--- config.mk ---
export PLATFORM = ihp-sg13g2
export DESIGN_NAME = restoring_divider
export DESIGN_NICKNAME = d
export VERILOG_FILES = /design/src/rtl/restoring_divider.sv
export SDC_FILE = /design/constraint.sdc
export NUM_CORES = 1
export LEC_CHECK = 0
export ABC_AREA = 1
export BUFFER_PORTS_ARGS = -buffer_cell sg13g2_buf_2
export CAP_MARGIN = 40
export CORE_MARGIN = 24
export CORE_UTILIZATION = 45
export CTS_CLUSTER_DIAMETER = 50
export DETAILED_ROUTE_END_ITERATION = 8
export PLACE_DENSITY = 0.79
export SYNTH_ARGS = -nofsm -noshare
export SYNTH_HDL_FRONTEND = slang
export SYNTH_SLANG_ARGS = --single-unit
--- constraint.sdc ---
create_clock -name CLK -period 2.75 [get_ports CLK]
set_input_delay 0.55 -clock CLK [delete_from_list [all_inputs] [get_ports CLK]]
set_output_delay 0.55 -clock CLK [all_outputs]
set_load 0.03 [all_outputs]
--- src/rtl/restoring_divider.sv ---
// Restoring divider: unsigned WIDTH-bit DIVIDEND / DIVISOR, one quotient bit
// per clock.
// Optional feature macro: RESTORING_DIVIDER_DIVZ_EN.
// When it is defined, the module adds a DIVZ port. A zero divisor then
// finishes on the next edge and raises DIVZ.
// When it is undefined, a zero divisor runs through the normal iterations.
// That run yields an all-ones quotient with the remainder equal to the dividend.
module restoring_divider #(
  parameter int WIDTH = 8
) (
  input  logic             CLK,
  input  logic             RESET,
  input  logic             START,
  input  logic [WIDTH-1:0] DIVIDEND,
  input  logic [WIDTH-1:0] DIVISOR,
  output logic             BUSY,
  output logic             DONE,
  output logic [WIDTH-1:0] QUOTIENT,
  output logic [WIDTH-1:0] REMAINDER
`ifdef RESTORING_DIVIDER_DIVZ_EN
  ,
  output logic             DIVZ
`endif
);

  localparam int CNT_W = $clog2(WIDTH);

  typedef enum logic [1:0] {IDLE, RUN, FINISH} state_t;

  state_t             state_q;
  logic [CNT_W-1:0]   cnt_q;
  logic               busy_q;
  logic               done_q;
  logic [WIDTH-1:0]   quo_q;
  logic [WIDTH-1:0]   rmd_q;
`ifdef RESTORING_DIVIDER_DIVZ_EN
  logic               divz_q;
`endif

  // Working registers: remaining dividend bits (quotient bits shift in at the
  // LSB), latched divisor and partial remainder.
  logic [WIDTH-1:0]   dvd_q;
  logic [WIDTH-1:0]   dsr_q;
  logic [WIDTH-1:0]   prem_q;

  logic               accept;
  logic               last_iter;
  logic [WIDTH:0]     shifted;
  logic [WIDTH+1:0]   trial;
  logic               qbit;
  logic [WIDTH-1:0]   prem_d;
  logic [WIDTH-1:0]   dvd_d;
  logic               unused_trial_msb;

  assign accept    = START && (state_q != RUN);
  assign last_iter = (cnt_q == CNT_W'(WIDTH - 1));

  // Shift the next dividend bit into the partial remainder.
  // Then trial-subtract the divisor as remainder + ~divisor + 1 at WIDTH+1 bits.
  // Carry-out set means no borrow.
  assign shifted = {prem_q, dvd_q[WIDTH-1]};
  assign trial   = {1'b0, shifted} + {1'b0, ~{1'b0, dsr_q}} + (WIDTH+2)'(1);
  assign qbit    = trial[WIDTH+1];
  // A committed difference is always below the divisor, so it fits in WIDTH bits.
  // A restored value below the divisor also fits in WIDTH bits.
  assign prem_d  = qbit ? trial[WIDTH-1:0] : shifted[WIDTH-1:0];
  assign dvd_d   = {dvd_q[WIDTH-2:0], qbit};
  assign unused_trial_msb = trial[WIDTH];

  // Datapath: load operands on an accepted START, iterate once per RUN cycle.
  always_ff @(posedge CLK) begin
    if (accept) begin
      dvd_q  <= DIVIDEND;
      dsr_q  <= DIVISOR;
      prem_q <= '0;
    end else if (state_q == RUN) begin
      dvd_q  <= dvd_d;
      prem_q <= prem_d;
    end
  end

  // Control FSM with registered BUSY/DONE and result registers.
  always_ff @(posedge CLK or posedge RESET) begin
    if (RESET) begin
      state_q <= IDLE;
      cnt_q   <= '0;
      busy_q  <= 1'b0;
      done_q  <= 1'b0;
      quo_q   <= '0;
      rmd_q   <= '0;
`ifdef RESTORING_DIVIDER_DIVZ_EN
      divz_q  <= 1'b0;
`endif
    end else begin
      done_q <= 1'b0;
      case (state_q)
        IDLE, FINISH: begin
          if (START) begin
            cnt_q <= '0;
`ifdef RESTORING_DIVIDER_DIVZ_EN
            if (DIVISOR == '0) begin
              state_q <= FINISH;
              busy_q  <= 1'b0;
              done_q  <= 1'b1;
              quo_q   <= '1;
              rmd_q   <= DIVIDEND;
              divz_q  <= 1'b1;
            end else begin
              state_q <= RUN;
              busy_q  <= 1'b1;
              divz_q  <= 1'b0;
            end
`else
            state_q <= RUN;
            busy_q  <= 1'b1;
`endif
          end else begin
            state_q <= IDLE;
          end
        end
        RUN: begin
          if (last_iter) begin
            state_q <= FINISH;
            cnt_q   <= '0;
            busy_q  <= 1'b0;
            done_q  <= 1'b1;
            quo_q   <= dvd_d;
            rmd_q   <= prem_d;
          end else begin
            cnt_q   <= cnt_q + CNT_W'(1);
          end
        end
        default: begin
          state_q <= IDLE;
          busy_q  <= 1'b0;
        end
      endcase
    end
  end

  assign BUSY      = busy_q;
  assign DONE      = done_q;
  assign QUOTIENT  = quo_q;
  assign REMAINDER = rmd_q;
`ifdef RESTORING_DIVIDER_DIVZ_EN
  assign DIVZ      = divz_q;
`endif

endmodule

==> flow_summary_export.csv <==
group,metric,value,unit
sta,rsz0062_at_grt,"false",
hold_path,hold_depth,2,
clocking,cts_buffers,9,
placed_design,gp_congestion,0.478,
detailed_routing,avgRoutedWirePerCell,22.2,µm
synth,synth_warnings,1,
floorplanning,die_h,143,µm
clocking,hold_buffers,0,
floorplanning,io_pins,37,
detailed_routing,vias_per_cell,5.32,
critical_path,required,2860,ps
job,maxCapViolations,0,
global_route,antenna_found_initial,0,
sta,fin_crit,1610,ps
finish,nets,347,
sta,relSlewSlack,89.4,%
status,status,"finished, final reports clean",
finish,drive_gt1_share,19.3,%
critical_path,cpPeakStageDelay,240,ps
floorplanning,dieArea,20500,µm²
synth,syn_area,4090,µm²
sta,max_freq,620,MHz
clocking,clockBufferDepth,2,
global_route,grt_overflow,0,
pwr,power.leakage,0.262,µW
critical_path,cp_data_arrival_time,1720,ps
critical_path,reg2regPathDepth,17,
sta,setup_violations,0,
detailed_routing,first_iter_violations,106,
floorplanning,nWellTaps,0,
detailed_routing,ant_nets,0,
floorplanning,die_w,143,µm
global_route,grt_max_degree,9,
sta,fin_crit_sh,58.6,%
detailed_routing,wl,7260,µm
clocking,clock_latency,230,ps
clocking,ctsResizeCount,0,
detailed_routing,drt_drc_violations_left,0,
critical_path,cp_common_cell,"nand2_2",
sta,tns,0,ps
finish,area_growth,16.7,%
synth,synthCells,250,
synth,ys_seq_elements,47,
floorplanning,core_region_area,8620,µm²
hold_path,hold_path.class,"flop to flop",
placed_design,hpwl,5740,µm
clocking,htree_levels,3,
sta,drv_fanout,0,
sta,hold_violations,0,
floorplanning,num_rows,24,
floorplanning,initial_core_util,47.4,%
clocking,root_buffer,"buf_4",
placed_design,io_buffers,36,
clocking,tritoncts,"done",
finish,antennaDiodeCount,0,
synth,syn_avg_cell_area,16.3,µm²
detailed_routing,vias,1741,
pwr,powerDensity,596,nW/µm²
critical_path,endpoint_kind,"flop",
critical_path,startpoint,"prem_q[0]",
sta,worstMarginPinSlew,265,ps
clocking,clkTransAtPathRegs,50,ps
critical_path,critPathSlowestCell,"dfrbpq_1",
synth,synth.area.top_cells,"dfrbpq_1 56%, nand2_1 14%, nand3_1 5.6%",
clocking,cts_setup_buffers,0,
hold_path,min_from,"REMAINDER[7]",
synth,netlist.area_leader.share,56.4,%
critical_path,crit_fanout,7,
synth,yosys.area.top_type,"dfrbpq_1",
synth,synth-seq-area-share,56.4,%
sta,skew,5.35,ps
synth,synth.distinct_cells,23,
pwr,ir_drop,8.53,mV
global_route,grt_pass1_vias,1848,
global_route,grt_pass1_wl,11500,µm
clocking,cts_sinks,47,
finish,final_cell_count_no_fill,327,
global_route,grt.total_usage,5.21,%
placed_design,place_inst,317,
sta,finalMaxSlewViolations,0,
critical_path,path_class,"flop to flop",
critical_path,rr_startpoint,"prem_q[0]",
critical_path,start_kind,"flop",
synth,ys.flop_type,"dfrbpq_1",
critical_path,worstPathCellList,"nor2_2, o21ai_1, nand2_1, nand2_2, nand2_2, nand2_2, nand2_2, nand2_2, nand2_2, nand3_1, nand3_1, nand2_2, buf_1, inv_4, nand2b_2, nand3_1, nand2_1",
detailed_routing,dr.pass1.iters,4,
per-stage QoR:
stage	util (%)	hold slack, ps	setup slack (ps)	area (µm²)	total power, µW
6_report	55.3	291	1140	4770	2840
5_1_grt	55.3	309	979	4770	3040
4_1_cts	55.3	294	1140	4770	2870
3_5_place_dp	53.7	281	1130	4630	2600
3_3_place_gp	53.7	283	1150	4630	2550
2_1_floorplan	-	272	1450	4250	2280
cell families (layout without fill, tap and decap cells):
logic type	count (synthesis)	after routing	synth area share [%]
other	1	24	0.178
flip-flops	47	47	56.4
buffers and inverters	28	82	4.35
multiplexers	9	9	4.00
XOR/XNOR	10	10	3.55
AND/OR/NAND/NOR	137	137	27.5
AO/OA/AOI/OAI	18	18	4.04
cell usage after synthesis, types with 2 or more instances:
| library cell | number |
|---|---|
| nand3_1 | 25 |
| nor2_1 | 14 |
| nand2_1 | 78 |
| nand2b_1 | 2 |
| nor2_2 | 2 |
| dfrbpq_1 | 47 |
| xnor2_1 | 9 |
| inv_1 | 18 |
| nand2_2 | 8 |
| a21oi_1 | 2 |
| buf_1 | 5 |
| mux2_1 | 9 |
| nand2b_2 | 5 |
| inv_2 | 2 |
| o21ai_1 | 15 |
| buf_2 | 2 |
power breakdown:
| group | internal (µW) | total [µW] | switching [µW] |
|---|---|---|---|
| registers | 1360 | 1500 | 131 |
| clock network | 121 | 261 | 140 |
| logic | 429 | 1090 | 658 |
| total | 1920 | 2840 | 929 |
routing by layer:
layer / track usage [%] / share of wire, % / wire [µm]
Metal5: 0 / 0.50 / 36
Metal4: 0 / 2.0 / 148
Metal3: 7.78 / 42 / 3010
Metal2: 13.8 / 56 / 4060
sequential cells by signal, summed over array words and instances, names as in the netlist:
signal     cells
state_q        2
BUSY           1
REMAINDER      8
QUOTIENT       8
dvd_q          8
prem_q         8
cnt_q          3
dsr_q          8
DONE           1
cells in the final DEF (no fill, tap or decap), drive strengths merged:
cell and instances:
buf 60, nand2 86, nand3 25, mux2 9, a22oi 1, xnor2 9
xor2 1, nand2b 7, dfrbpq 47, or2 1, o21ai 15, nor2 16
inv 22, nor2b 1, a21oi 2, nand3b 1, tiehi 24
path summary, 6_finish.rpt:
path,to,slack (ps)
hold / removal,REMAINDER[7],290
hold reg to reg,REMAINDER[7],290
setup reg to reg,REMAINDER[3],1140
max in group asynchronous,REMAINDER[7],1660
min in group asynchronous,QUOTIENT[5],590
setup / recovery,REMAINDER[3],1140
worst max-delay path: cells and delay by family (launching register included):
| kind | cells | cell delay, ps |
|---|---|---|
| and+or+nand+nor | 14 | 870 |
| AOI/OAI and AO/OA | 1 | 140 |
| buffers and inverters | 2 | 250 |
| DFF | 1 | 240 |
layout make-up:
cell class	count	area, µm²
repair buffers	51	435
clock inverters	1	5.44
clock buffers	9	131
tie cells	24	174
flip-flops and latches	47	2300
multi-input cells	174	1600
inverters	21	123
fillers	493	3850
(Power assumes the default switching activity.)
